===== config.mk =====
export PLATFORM = asap7
export DESIGN_NAME = btb_controller
export DESIGN_NICKNAME = d
export VERILOG_FILES = /design/src/rtl/branch_pred_pkg.sv /design/src/rtl/btb_update_fifo.sv /design/src/rtl/btb_controller.sv
export SDC_FILE = /design/constraint.sdc
export NUM_CORES = 1
export LEC_CHECK = 0
export BUFFER_PORTS_ARGS = -buffer_cell BUFx2_ASAP7_75t_R
export CAP_MARGIN = 20
export CORE_ASPECT_RATIO = 1.2
export CORE_MARGIN = 1
export CORE_UTILIZATION = 50
export CORNER = TC
export DETAILED_ROUTE_END_ITERATION = 6
export GPL_ROUTABILITY_DRIVEN = 0
export PLACE_DENSITY = 0.78
export SETUP_SLACK_MARGIN = 20.0
export SYNTH_ARGS = -nofsm -noshare
export SYNTH_HDL_FRONTEND = slang
export SYNTH_SLANG_ARGS = --single-unit

===== constraint.sdc =====
# times in ps, capacitances in fF
create_clock -name CLK -period 260 [get_ports CLK]
set_clock_uncertainty 5 [all_clocks]
set_input_delay 13 -clock CLK [delete_from_list [all_inputs] [get_ports CLK]]
set_output_delay 13 -clock CLK [all_outputs]
set_load 1 [all_outputs]

===== src/rtl/branch_pred_pkg.sv =====
// Shared types and helpers for the branch target buffer update path.
//   btb_update_t : one queued branch resolution (index, tag, direction, target word)
//   btb_state_t  : read-port arbitration state of the BTB controller
//   sat_inc/sat_dec : 2-bit saturating direction counter steps
package branch_pred_pkg;

  // Address split of a word-aligned PC.
  localparam int IDX_LSB = 2;
  localparam int IDX_MSB = 3;
  localparam int TAG_LSB = 4;
  localparam int TAG_MSB = 31;
  localparam int TGT_LSB = 2;
  localparam int TGT_MSB = 31;

  typedef struct packed {
    logic [1:0]  idx;
    logic [27:0] tag;
    logic        taken;
    logic [29:0] target;
  } btb_update_t;

  typedef enum logic [1:0] {
    IDLE = 2'd0,
    RD   = 2'd1,
    WR   = 2'd2
  } btb_state_t;

  function automatic logic [1:0] sat_inc(input logic [1:0] h);
    return (h == 2'b11) ? 2'b11 : h + 2'b01;
  endfunction

  function automatic logic [1:0] sat_dec(input logic [1:0] h);
    return (h == 2'b00) ? 2'b00 : h - 2'b01;
  endfunction

endpackage


===== src/rtl/btb_update_fifo.sv =====
// Synchronous FIFO holding branch resolutions until the BTB read port is free.
// Ports:
//   clk, rst_n        clock, asynchronous active-low reset (empties the FIFO)
//   i_push, i_wdata   write an entry (ignored while full)
//   i_pop             drop the head entry (ignored while empty)
//   o_rdata           head entry (valid while !o_empty)
//   o_full, o_empty   occupancy flags
module btb_update_fifo #(
  parameter int DEPTH = 2,
  parameter int WIDTH = 61
) (
  input  logic             clk,
  input  logic             rst_n,
  input  logic             i_push,
  input  logic [WIDTH-1:0] i_wdata,
  input  logic             i_pop,
  output logic [WIDTH-1:0] o_rdata,
  output logic             o_full,
  output logic             o_empty
);

  localparam int AW = $clog2(DEPTH);

  logic [WIDTH-1:0] r_mem [DEPTH];
  // Pointers carry one wrap bit so full and empty are distinguishable.
  logic [AW:0]      r_wptr;
  logic [AW:0]      r_rptr;
  logic             w_push;
  logic             w_pop;

  assign o_empty = (r_wptr == r_rptr);
  assign o_full  = (r_wptr[AW] != r_rptr[AW]) && (r_wptr[AW-1:0] == r_rptr[AW-1:0]);
  assign w_push  = i_push & ~o_full;
  assign w_pop   = i_pop & ~o_empty;
  assign o_rdata = r_mem[r_rptr[AW-1:0]];

  // NOTE: sequential state uses non-blocking assignments so every flop samples pre-edge values.
  always_ff @(posedge clk or negedge rst_n) begin
    if (!rst_n) begin
      r_wptr <= '0;
      r_rptr <= '0;
    end else begin
      if (w_push) r_wptr <= r_wptr + (AW + 1)'(1);
      if (w_pop)  r_rptr <= r_rptr + (AW + 1)'(1);
    end
  end

  // NOTE: storage is deliberately not reset; the pointers alone define which entries are live.
  always_ff @(posedge clk) begin
    if (w_push) r_mem[r_wptr[AW-1:0]] <= i_wdata;
  end

endmodule


===== src/rtl/btb_controller.sv =====
// Branch target buffer controller: serves fetch lookups on the BTB read port,
// queues execute-stage resolutions and applies each one as a read-modify-write
// of the 2-bit direction counter, borrowing the read port from fetch when needed.
// Ports:
//   CLK, nRST                       clock, asynchronous active-low reset
//   fetch_req/fetch_pc              fetch lookup; fetch_stall = read port lent to an update
//   pred_taken/pred_target          same-cycle prediction
//   res_valid/res_ready/res_*       branch resolution handshake from execute
//   btb_sel/btb_tag <- btb_hit/btb_hist/btb_target   BTB read port
//   btb_wen/btb_wsel/btb_wtag/btb_wtarget/btb_wvalid/btb_whist   BTB write port
module btb_controller
  import branch_pred_pkg::*;
#(
  parameter int QDEPTH   = 2,
  parameter int MAX_WAIT = 8
) (
  input  logic        CLK,
  input  logic        nRST,
  input  logic        fetch_req,
  input  logic [31:0] fetch_pc,
  output logic        fetch_stall,
  output logic        pred_taken,
  output logic [31:0] pred_target,
  input  logic        res_valid,
  output logic        res_ready,
  input  logic [31:0] res_pc,
  input  logic        res_taken,
  input  logic [31:0] res_target,
  output logic [1:0]  btb_sel,
  output logic [27:0] btb_tag,
  input  logic        btb_hit,
  input  logic [1:0]  btb_hist,
  input  logic [29:0] btb_target,
  output logic        btb_wen,
  output logic [1:0]  btb_wsel,
  output logic [27:0] btb_wtag,
  output logic [29:0] btb_wtarget,
  output logic        btb_wvalid,
  output logic [1:0]  btb_whist
);

  localparam int WAIT_W = $clog2(MAX_WAIT + 1);

  btb_state_t        r_state;
  btb_state_t        w_next;
  logic [WAIT_W-1:0] r_wait;
  logic [1:0]        r_wsel;
  logic [27:0]       r_wtag;
  logic [29:0]       r_wtarget;
  logic [1:0]        r_whist;

  btb_update_t       w_entry;
  btb_update_t       w_head;
  logic              w_full;
  logic              w_empty;
  logic              w_go_rd;
  logic              w_in_rd;
  logic [1:0]        w_new_hist;
  logic [29:0]       w_new_target;
  logic              w_unused;

  assign w_entry = '{idx:    res_pc[IDX_MSB:IDX_LSB],
                     tag:    res_pc[TAG_MSB:TAG_LSB],
                     taken:  res_taken,
                     target: res_target[TGT_MSB:TGT_LSB]};
  assign w_unused = ^{res_pc[1:0], res_target[1:0]};

  btb_update_fifo #(
    .DEPTH (QDEPTH),
    .WIDTH ($bits(btb_update_t))
  ) u_fifo (
    .clk     (CLK),
    .rst_n   (nRST),
    .i_push  (res_valid),
    .i_wdata (w_entry),
    .i_pop   (w_in_rd),
    .o_rdata (w_head),
    .o_full  (w_full),
    .o_empty (w_empty)
  );

  assign res_ready = ~w_full;
  assign w_in_rd   = (r_state == RD);

  // Take the read port when fetch is idle, when execute is being back-pressured,
  // or when the head has waited long enough.
  assign w_go_rd = (r_state == IDLE) && !w_empty &&
                   (!fetch_req || w_full || (r_wait == WAIT_W'(MAX_WAIT)));

  // Read port: the queue head owns it only during RD.
  assign btb_sel     = w_in_rd ? w_head.idx : fetch_pc[IDX_MSB:IDX_LSB];
  assign btb_tag     = w_in_rd ? w_head.tag : fetch_pc[TAG_MSB:TAG_LSB];
  assign fetch_stall = w_in_rd & fetch_req;
  assign pred_taken  = ~w_in_rd & fetch_req & btb_hit & btb_hist[1];
  assign pred_target = pred_taken ? {btb_target, 2'b00} : fetch_pc + 32'd4;

  // New entry contents from the RD-cycle read; a miss can only reach here when taken.
  // NOTE: every always_comb output gets a default first so no path can infer a latch.
  always_comb begin
    w_new_hist   = 2'b10;
    w_new_target = w_head.target;
    if (btb_hit) begin
      if (w_head.taken) begin
        w_new_hist = sat_inc(btb_hist);
      end else begin
        w_new_hist   = sat_dec(btb_hist);
        w_new_target = btb_target;
      end
    end
  end

  always_comb begin
    w_next = r_state;
    case (r_state)
      IDLE:    if (w_go_rd) w_next = RD;
      RD:      w_next = (!btb_hit && !w_head.taken) ? IDLE : WR;
      WR:      w_next = IDLE;
      default: w_next = IDLE;
    endcase
  end

  always_ff @(posedge CLK or negedge nRST) begin
    if (!nRST) begin
      r_state   <= IDLE;
      r_wait    <= '0;
      r_wsel    <= '0;
      r_wtag    <= '0;
      r_wtarget <= '0;
      r_whist   <= '0;
    end else begin
      r_state <= w_next;
      if (w_go_rd) begin
        r_wait <= '0;
      end else if (r_state == IDLE && !w_empty && r_wait != WAIT_W'(MAX_WAIT)) begin
        r_wait <= r_wait + WAIT_W'(1);
      end
      if (w_in_rd) begin
        r_wsel    <= w_head.idx;
        r_wtag    <= w_head.tag;
        r_wtarget <= w_new_target;
        r_whist   <= w_new_hist;
      end
    end
  end

  // Write port is driven straight from state so reset aborts a write immediately.
  assign btb_wen     = (r_state == WR);
  assign btb_wvalid  = (r_state == WR);
  assign btb_wsel    = r_wsel;
  assign btb_wtag    = r_wtag;
  assign btb_wtarget = r_wtarget;
  assign btb_whist   = r_whist;

endmodule


==> metrics.md, run 1 <==
| Metric | Value |
|---|---|
| YS warnings | `1` |
| CP endpoint kind | `primary output` |
| Routed vias/inst | `~7` |
| Placed Area | `~180 um^2` |
| Vias | `14300` |
| Leakage power | `approximately 200 nW` |
| Predominant post-synthesis flop cell | `DFFHQNx1` |
| Die height | `21.1 um` |
| Initial Util | `50.7%` |
| Synth Register Bits | `194` |
| Share of layout cells above drive strength 1 | `58.3%` |
| Power consumption | `6.56 mW` |
| Setup TNS | `-7915 ps` |
| Fin crit period | `around 350 ps` |
| Num Clock Sinks | `194` |
| Die width | `17.9 um` |
| Worst setup margin | `-90.7 ps` |
| CTS tree | `done` |
| Max Slew Vio Count | `0` |
| Post-route cell area | `233 um^2` |
| Startpoint Class | `register` |
| WL/cell | `2.52 um` |
| Number of global-route vias before repair | `13400` |
| Post-synth top cells | `AO21x1, NOR2x1, DFFHQNx1` |
| FMAX | `2850 MHz` |
| Grt total ovfl | `0` |
| Synth area leader | `DFFHQNx1` |
| Drc violations | `0` |
| Failing checks | `negative setup slack` |
| Crit Path Max Fanout | `19` |
| Htree depth | `4` |
| Kind of critical path | `register to primary output` |
| Top cell by count, worst path | `BUFx3` |
| Synth Instances | `~1100` |
| Num ports | `between 200 and 300` |
| CTS clk-pin slew, worst paths | `about 19 ps` |
| Fill cells | `1054` |
| Clock buffer count from CTS | `17` |
| I/O Buffers | `258` |
| DRT Pass-1 Iters | `4` |
| Final Setup Violations | `between 200 and 250` |
| Final Hold Fails | `0` |
| Core Rows | `70` |
| M3 routed WL | `2.73 mm` |
| Final period util | `135%` |
| Yosys top cell area share | `23.4%` |
| VDD IR max | `between 0.01 and 0.015 V` |
| DR iter-0 viols | `266` |
| Core Region | `299 um^2` |
| Seq/Total Area, Yosys | `~41%` |
| Max-cap violations | `0` |
| Clk Latency, worst-skew pair | `slightly below 90 ps` |
| Worst-margin pin slew | `around 150 ps` |
| Arr. time, crit path | `333 ps` |
| RSZ-0062 raised after global routing | `yes` |
| Routed M4 length | `613 um` |
| Async SR Flop Fraction | `37.1%` |
| Worst Path Required | `242 ps` |
| Maximum clock path buffer count | `2` |
| Status | `finished, violations left` |
| Full die area | `377 um^2` |
| CP max stage cell | `DFFASRHQNx1` |
| ANT cells | `0` |
| Area grow syn2layout | `53.7%` |
| Max-Slew Margin vs Limit | `52.9%` |
| Top cells by area, synth | `DFFHQNx1, DFFASRHQNx1, AO21x1, NOR2x1, OA31x2` |
| First-pass GRT wire length | `7.27 mm` |
| Power Dens Cells | `28100 nW/um^2` |
| Hpwl dp | `2.87 mm` |
| Avg Cell Area, Syn | `0.137 um^2` |
| Largest net degree at the start of global routing | `between 70 and 80` |
| Worst path max stage delay | `between 70 and 80 ps` |
| M2 wire length | `between 1 and 1.5 mm` |
| ANT nets after route | `0` |
| Critical-path cell list | `BUFx3 > AND2x4 > BUFx12f > OA211x2 > AO21x1 > BUFx3` |
| Nets@finish | `1994` |
| Mapped Area | `152 um^2` |
| Netlist cell types | `38` |
| Most numerous cell in the Yosys netlist | `AO21x1` |
| Total routed wirelength | `5.07 mm` |
| Worst Hold Class | `primary input to async pin` |
| Clock Tree Root | `BUFx4` |
| Total GRT Usage | `~15%` |
sequential cells by signal (all words and copies together) (netlist names):
register and flops:
u_fifo.r_rptr 2, u_fifo.r_mem 122, btb_whist 2, r_state 2, btb_wsel 2, btb_wtarget 30, u_fifo.r_wptr 2, btb_wtag 28
r_wait 4
routing by layer:
| layer | global-route usage, % | part of all wire, % | up-vias |
|---|---|---|---|
| M3 | 34.6 | 54 | 1228 |
| M7 | 0.121 | 0.16 | - |
| M1 | - | - | 5194 |
| M5 | 4.46 | 4.2 | 4 |
| M4 | 4.10 | 12 | 211 |
| M2 | 30.8 | 30 | 7677 |
| M6 | 0 | 0.059 | 4 |
cell families after synthesis:
family / Yosys count / share of synthesized area [%]
flip-flops: 194 / 41.4
AO/OA/AOI/OAI: 363 / 28.2
adder cells (fa/ha/maj): 2 / 0.173
XOR/XNOR: 22 / 2.36
AND/OR/NAND/NOR: 323 / 19.6
buffers and inverters: 204 / 8.27
other: 1 / 0.0288
placed cells by master, fill, tap and decap left out, types with 3 or more instances in the layout:
cell	instances
TIEHIx1	72
OR3x1	3
OA21x2	3
DFFHQNx1	122
BUFx4f	13
AO21x2	4
NAND2x1	33
BUFx12f	39
BUFx3	88
BUFx4	10
NAND2x2	3
AOI21x1	13
AND5x1	3
OAI21x1	4
BUFx10	20
OR2x2	14
AND3x1	52
XOR2x2	13
AOI221x1	30
OA211x2	35
AO21x1	229
AND2x4	14
DFFASRHQNx1	72
BUFx6f	46
AND4x2	3
INVx3	5
BUFx8	3
XNOR2x2	5
NOR2x1	7
XOR2x1	3
AND4x1	20
AND2x2	43
OA31x2	43
NOR2x2	118
AND3x4	3
OR4x1	3
BUFx2	552
INVx1	111
where the power goes:
| group | leakage (nW) | internal [mW] | total (mW) | switching (mW) |
|---|---|---|---|---|
| logic | 153 | 2.08 | 3.76 | 1.68 |
| clock network | 8.15 | 0.404 | 0.754 | 0.350 |
| registers | 40.8 | 1.66 | 2.04 | 0.382 |
metrics by stage:
stage | util [%] | setup slack (ps) | hold slack [ps] | instances
floorplan | - | 3.12 | -13.2 | 1180
detailed placement | 60.0 | -2.37 | 33.7 | 1555
finish | 78.0 | -90.7 | 5.85 | 2013
global route | 78.0 | -101 | 3.66 | 2013
global placement | 60.0 | -0.723 | 33.4 | 1555
CTS | 76.0 | -77.3 | -14.8 | 1976
worst max-delay path, delay by kind of cell, from the launching register on:
kind	cells	cell delay (ps)
flip-flops	1	73
AO/OA/AOI/OAI	2	69
AND/OR/NAND/NOR	1	24
buffers and inverters	3	71
worst paths after layout:
| kind | to | cells after the start | slack [ps] | from |
|---|---|---|---|---|
| worst min-delay path | btb_wtag[23] | 6 | 6 | nRST |
| worst max register to register | btb_wtarget[12] | 9 | -57 | u_fifo.r_rptr[0] |
| worst max-delay path | btb_tag[4] | 6 | -91 | r_state[1] |
| max in group asynchronous | btb_wtarget[14] | 6 | 182 | nRST |
| worst min register to register | btb_whist[0] | 1 | 54 | btb_whist[0] |
| min in group CLK | btb_whist[0] | 6 | 6 | btb_hist[1] |
layout make-up:
class / instances / area [um^2] / share of cell area, %
sequential: 194 / 62.9 / 27.0
tie: 72 / 3.15 / 1.35
clock inverter: 8 / 0.729 / 0.313
inverter: 115 / 5.13 / 2.20
clock buffer: 24 / 4.88 / 2.10
multi-input combinational: 711 / 84.3 / 36.1
timing repair buffer: 749 / 68.0 / 29.2
tap: 140 / 4.08 / 1.75
what timing repair did:
action,in CTS,in global routing
hold buffers,330,21
pin swaps,11,36
hold endpoints to repair,232,21
setup endpoints to repair,226,251
setup buffers,27,14
cloned,32,2
(Power assumes the default switching activity.)
==> run 2, diff against run 1 <==
--- a/config.mk
+++ b/config.mk
@@ -18,3 +18,4 @@
 export SYNTH_ARGS = -nofsm -noshare
 export SYNTH_HDL_FRONTEND = slang
 export SYNTH_SLANG_ARGS = --single-unit
+export TNS_END_PERCENT = 5
==> metrics.md, run 2 (same netlist as run 1, synthesis figures left out) <==
| Metric | Value |
|---|---|
| Status | `finished, violations left` |
| Failing checks | `negative setup slack` |
| Final Hold Fails | `0` |
| DRT Pass-1 Iters | `4` |
| Fill cells | `approximately 1200` |
| Htree depth | `4` |
| Clock buffer count from CTS | `17` |
| GR Util M3 | `29.8%` |
| Post-route cell area | `217 um^2` |
| Final Setup Violations | `125` |
| M3 routed WL | `2.30 mm` |
| Hpwl dp | `2.80 mm` |
| Clk Latency, worst-skew pair | `just under 90 ps` |
| Most common cell after layout, fill and taps aside | `BUFx2` |
| GRT Max-Usage Layer | `M3` |
| Num Clock Sinks | `194` |
| Placed Area | `between 150 and 200 um^2` |
| ANT cells | `0` |
| Fin crit period | `341 ps` |
| Final Instance Count excl. Fillers | `1948` |
| Largest net degree at the start of global routing | `73` |
| Crit Path Max Fanout | `20` |
| Final period util | `131%` |
| Worst Hold Class | `primary input to async pin` |
| Max-cap violations | `0` |
| Reg area | `62.9 um^2` |
| Arr. time, crit path | `~320 ps` |
| GR M2 Demand/Resource | `27.8%` |
| Core Rows | `70` |
| Worst setup margin | `-81.2 ps` |
| Drc violations | `0` |
| Full die area | `377 um^2` |
| Core Region | `299 um^2` |
| CTS tree | `done` |
| Placed cells | `1554` |
| Leakage power | `175 nW` |
| Core Util, Final | `slightly above 70%` |
| CP startpoint | `r_state[0]` |
| Num ports | `263` |
| Reg-to-Reg Start | `u_fifo.r_rptr[0]` |
| Max Slew Vio Count | `0` |
| Number of global-route vias before repair | `12600` |
| Area grow syn2layout | `43.1%` |
| Die height | `21.1 um` |
| Maximum clock path buffer count | `2` |
| VDD IR max | `roughly 0.011 V` |
| Hold Slack | `6.79 ps` |
| RSZ-0062 raised after global routing | `yes` |
| DR iter-0 viols | `approximately 330` |
| Max-Slew Margin vs Limit | `49.7%` |
| Clock Tree Root | `BUFx4` |
| M2 wire length | `1.38 mm` |
| Share of layout cells above drive strength 1 | `52.9%` |
| Nets@finish | `1929` |
| Routed M4 length | `508 um` |
| Startpoint Class | `register` |
| Total routed wirelength | `4.38 mm` |
| Routed vias/inst | `~7` |
| I/O Buffers | `258` |
| Worst Path Required | `242 ps` |
| Max reg flops | `122` |
| WL/cell | `2.25 um` |
| Kind of critical path | `register to primary output` |
| CP endpoint kind | `primary output` |
| ANT nets after route | `0` |
| Grt M4 use | `4.04%` |
| Power Dens Cells | `27100 nW/um^2` |
| Die width | `17.9 um` |
| Most frequent cells in the layout | `BUFx2, AO21x1, DFFHQNx1` |
| Dpl ws | `-2.23 ps` |
| First-pass GRT wire length | `about 6.5 mm` |
| Grt total ovfl | `0` |
| Initial Util | `50.7%` |
| Vias | `~14000` |
| Power consumption | `5.90 mW` |
| Multi-input gate area | `about 80 um^2` |
| Setup TNS | `-4930 ps` |
| R2R cell count | `6` |
| CTS clk-pin slew, worst paths | `19 ps` |
| Worst-margin pin slew | `roughly 160 ps` |
| Total GRT Usage | `a little over an eighth` |
| FMAX | `about 3000 MHz` |
==> run 2: cell types whose count changed in the layout (fill, tap and decap cells not counted), sizes merged <==
cell,change
AO21,-1
BUF,-59
INV,-5
==> run 2: repair_timing <==
item	in CTS	in global routing
pin swaps	18	12
hold buffers	320	34
setup buffers	4	2
endpoints found under the hold margin	233	32
cloned	1	1
setup endpoints to repair	224	227
==> run 2: power breakdown <==
part / switching (mW) / internal (mW) / leakage (nW) / total [mW]
clock: 0.333 / 0.498 / 9.51 / 0.831
combinational: 1.44 / 1.64 / 125 / 3.08
sequential: 0.317 / 1.66 / 40.8 / 1.98
total: 2.09 / 3.80 / 175 / 5.90
==> run 2: worst paths after layout <==
kind	slack [ps]	end
worst max-delay path	-81	pred_target[11]
worst min-delay path	7	btb_wsel[0]
worst max register to register	-18	btb_wtarget[6]
worst min register to register	55	btb_whist[0]
max in group asynchronous	177	btb_wtarget[7]
min in group CLK	9	u_fifo.r_mem[1][44]
==> run 2: worst max-delay path, stage by stage, from the launching register on <==
cell	delay, ps
DFFASRHQNx1	68
INVx2	16
AO21x2	33
INVx2	16
BUFx6f	27
AND2x2	26
AO21x1	25
BUFx2	21
==> run 2: metal layers <==
metal	share of wire [%]	vias to the layer above
M7	0	-
M6	0.069	0
M5	4.1	2
M4	12	190
M3	53	1049
M2	32	7292
M1	-	5061
==> run 2: final cells by class <==
type | instances | area share (%)
tap | 140 | 1.88
tie | 72 | 1.45
timing repair buffer | 685 | 25.9
clock inverter | 3 | 0.114
inverter | 115 | 2.34
multi-input combinational | 710 | 36.5
sequential | 194 | 29.0
clock buffer | 29 | 2.83
==> run 3, diff against run 2 <==
--- a/config.mk
+++ b/config.mk
@@ -9,11 +9,11 @@
 export CAP_MARGIN = 20
 export CORE_ASPECT_RATIO = 1.2
 export CORE_MARGIN = 1
-export CORE_UTILIZATION = 50
+export CORE_UTILIZATION = 56
 export CORNER = TC
 export DETAILED_ROUTE_END_ITERATION = 6
 export GPL_ROUTABILITY_DRIVEN = 0
-export PLACE_DENSITY = 0.78
+export PLACE_DENSITY = 0.83
 export SETUP_SLACK_MARGIN = 20.0
 export SYNTH_ARGS = -nofsm -noshare
 export SYNTH_HDL_FRONTEND = slang
==> constraint.sdc (replaced) <==
# times in ps, capacitances in fF
create_clock -name CLK -period 380 [get_ports CLK]
set_clock_uncertainty 5 [all_clocks]
set_input_delay 19 -clock CLK [delete_from_list [all_inputs] [get_ports CLK]]
set_output_delay 19 -clock CLK [all_outputs]
set_load 1 [all_outputs]
==> metrics.md, run 3 (same netlist as run 1, synthesis figures left out) <==
| Metric | Value |
|---|---|
| Setup TNS | `0 ps` |
| Power Dens Cells | `18500 nW/um^2` |
| CP endpoint kind | `primary output` |
| Clock Tree Root | `BUFx4` |
| Num ports | `263` |
| Maximum clock path buffer count | `2` |
| CTS tree | `done` |
| VDD IR max | `0.00751 V` |
| Worst Path Required | `356 ps` |
| Fin crit period | `about 360 ps` |
| CTS clk-pin slew, worst paths | `20 ps` |
| Power consumption | `3.89 mW` |
| Max reg flops | `122` |
| Most frequent cells in the layout | `BUFx2, AO21x1, NOR2x1` |
| Die height | `20.0 um` |
| Hold Slack | `4.14 ps` |
| DRT Pass-1 Iters | `4` |
| Largest net degree at the start of global routing | `73` |
| Reg area | `62.9 um^2` |
| RSZ-0062 raised after global routing | `yes` |
| Crit Path Max Fanout | `35` |
| Nets@finish | `1933` |
| Reg-to-reg endpoint | `btb_wtarget[1]` |
| Num Clock Sinks | `194` |
| R2r setup slk | `31 ps` |
| Fill cells | `1039` |
| Most common cell after layout, fill and taps aside | `BUFx2` |
| Arr. time, crit path | `337 ps` |
| Status | `complete, no violations` |
| Startpoint Class | `register` |
| Final period util | `95.1%` |
| Clock buffer count from CTS | `17` |
| Worst Hold Class | `primary input to register` |
| Number of global-route vias before repair | `12500` |
| Total routed wirelength | `~4.5 mm` |
| Total GRT Usage | `14.3%` |
| Drc violations | `0` |
| Clk Latency, worst-skew pair | `87 ps` |
| CP startpoint | `r_state[1]` |
| ANT cells | `0` |
| Area grow syn2layout | `38.4%` |
| CP max stage cell | `DFFASRHQNx1` |
| Placed Area | `173 um^2` |
| Htree depth | `4` |
| Core Util, Final | `78.7%` |
| Grt total ovfl | `0` |
| First-pass GRT wire length | `around 6.3 mm` |
| FMAX | `between 2000 and 3000 MHz` |
| Max Slew Vio Count | `0` |
| Max-cap violations | `0` |
| Core Rows | `66` |
| WL/cell | `2.32 um` |
| Worst-margin pin slew | `187 ps` |
| Max-Slew Margin vs Limit | `41.7%` |
| R2R cell count | `8` |
| Initial Util | `~57%` |
| Vias | `13700` |
| I/O Buffers | `258` |
| Core Region | `267 um^2` |
| DR iter-0 viols | `300` |
| Full die area | `341 um^2` |
| Leakage power | `161 nW` |
| Crit path capture | `btb_tag[3]` |
| Final Setup Violations | `0` |
| Multi-input gate area | `76.9 um^2` |
| Final Hold Fails | `0` |
| Routed vias/inst | `~7.1` |
| Worst path max stage delay | `approximately 76 ps` |
| Share of layout cells above drive strength 1 | `50.7%` |
| Reg-to-Reg Start | `u_fifo.r_rptr[0]` |
| ANT nets after route | `0` |
| Die width | `17.0 um` |
| Kind of critical path | `register to primary output` |
| Critical-path cell list | `AND2x4 > OA211x2 > AO21x1 > BUFx2` |
| Hpwl dp | `2.59 mm` |
| Post-route cell area | `210 um^2` |
==> run 3: how the worst min path moves through the flow <==
stage                         from                  end  slack, ps  cells past startpoint
finish              btb_target[17]      btb_wtarget[17]          4                      5
floorplan                     nRST         btb_whist[0]         -7                      0
CTS                 btb_target[12]      btb_wtarget[12]        -35                      3
global route        btb_target[24]      btb_wtarget[24]         -2                      5
global placement         res_pc[8]  u_fifo.r_mem[1][35]         40                      2
detailed placement      res_pc[13]  u_fifo.r_mem[0][40]         40                      2
==> run 3: cell type report <==
| type | instances | area share (%) |
|---|---|---|
| multi-input combinational | 710 | 36.6 |
| sequential | 194 | 30.0 |
| tie | 72 | 1.50 |
| clock buffer | 21 | 2.00 |
| clock inverter | 11 | 0.743 |
| inverter | 115 | 2.44 |
| timing repair buffer | 688 | 24.9 |
| tap | 132 | 1.83 |
| timing repair inverter | 1 | 0.0278 |
==> run 3: layer usage <==
layer / vias up / part of all wire (%) / wire length [um] / global-route usage [%]
M1: 5068 / - / - / -
M2: 7147 / 29 / 1320 / 29.9
M3: 1284 / 52 / 2340 / 30.5
M4: 240 / 13 / 591 / 3.75
M5: 0 / 5.6 / 254 / 5.51
M6: 0 / 0 / 0 / 0
M7: - / 0 / 0 / 0
==> run 3: repair_timing <==
item / in CTS / in global routing
hold buffers: 310 / 85
gates resized for setup: 7 / 18
gates cloned: 0 / 4
pin swaps: 0 / 2
endpoints found under the setup margin: 61 / 60
hold endpoints to repair: 232 / 82
setup buffers: 4 / 2
==> run 3: critical path: cells and delay by family (launching register included) <==
kind / cells / cell delay [ps]
and+or+nand+nor: 1 / 42
buffers and inverters: 1 / 21
AOI/OAI and AO/OA: 2 / 88
DFF: 1 / 76
==> run 3: through the flow <==
step           instances  setup slack, ps
6_report            1944             18.5
5_1_grt             1944             10.3
4_1_cts             1851             14.8
3_5_place_dp        1505             61.2
3_3_place_gp        1505             62.3
2_1_floorplan       1180              115
==> run 3: where the power goes <==
part           internal (mW)  switching (mW)  total, mW
logic                   1.07           0.995       2.06
clock network          0.246           0.246      0.492
registers               1.14           0.204       1.34
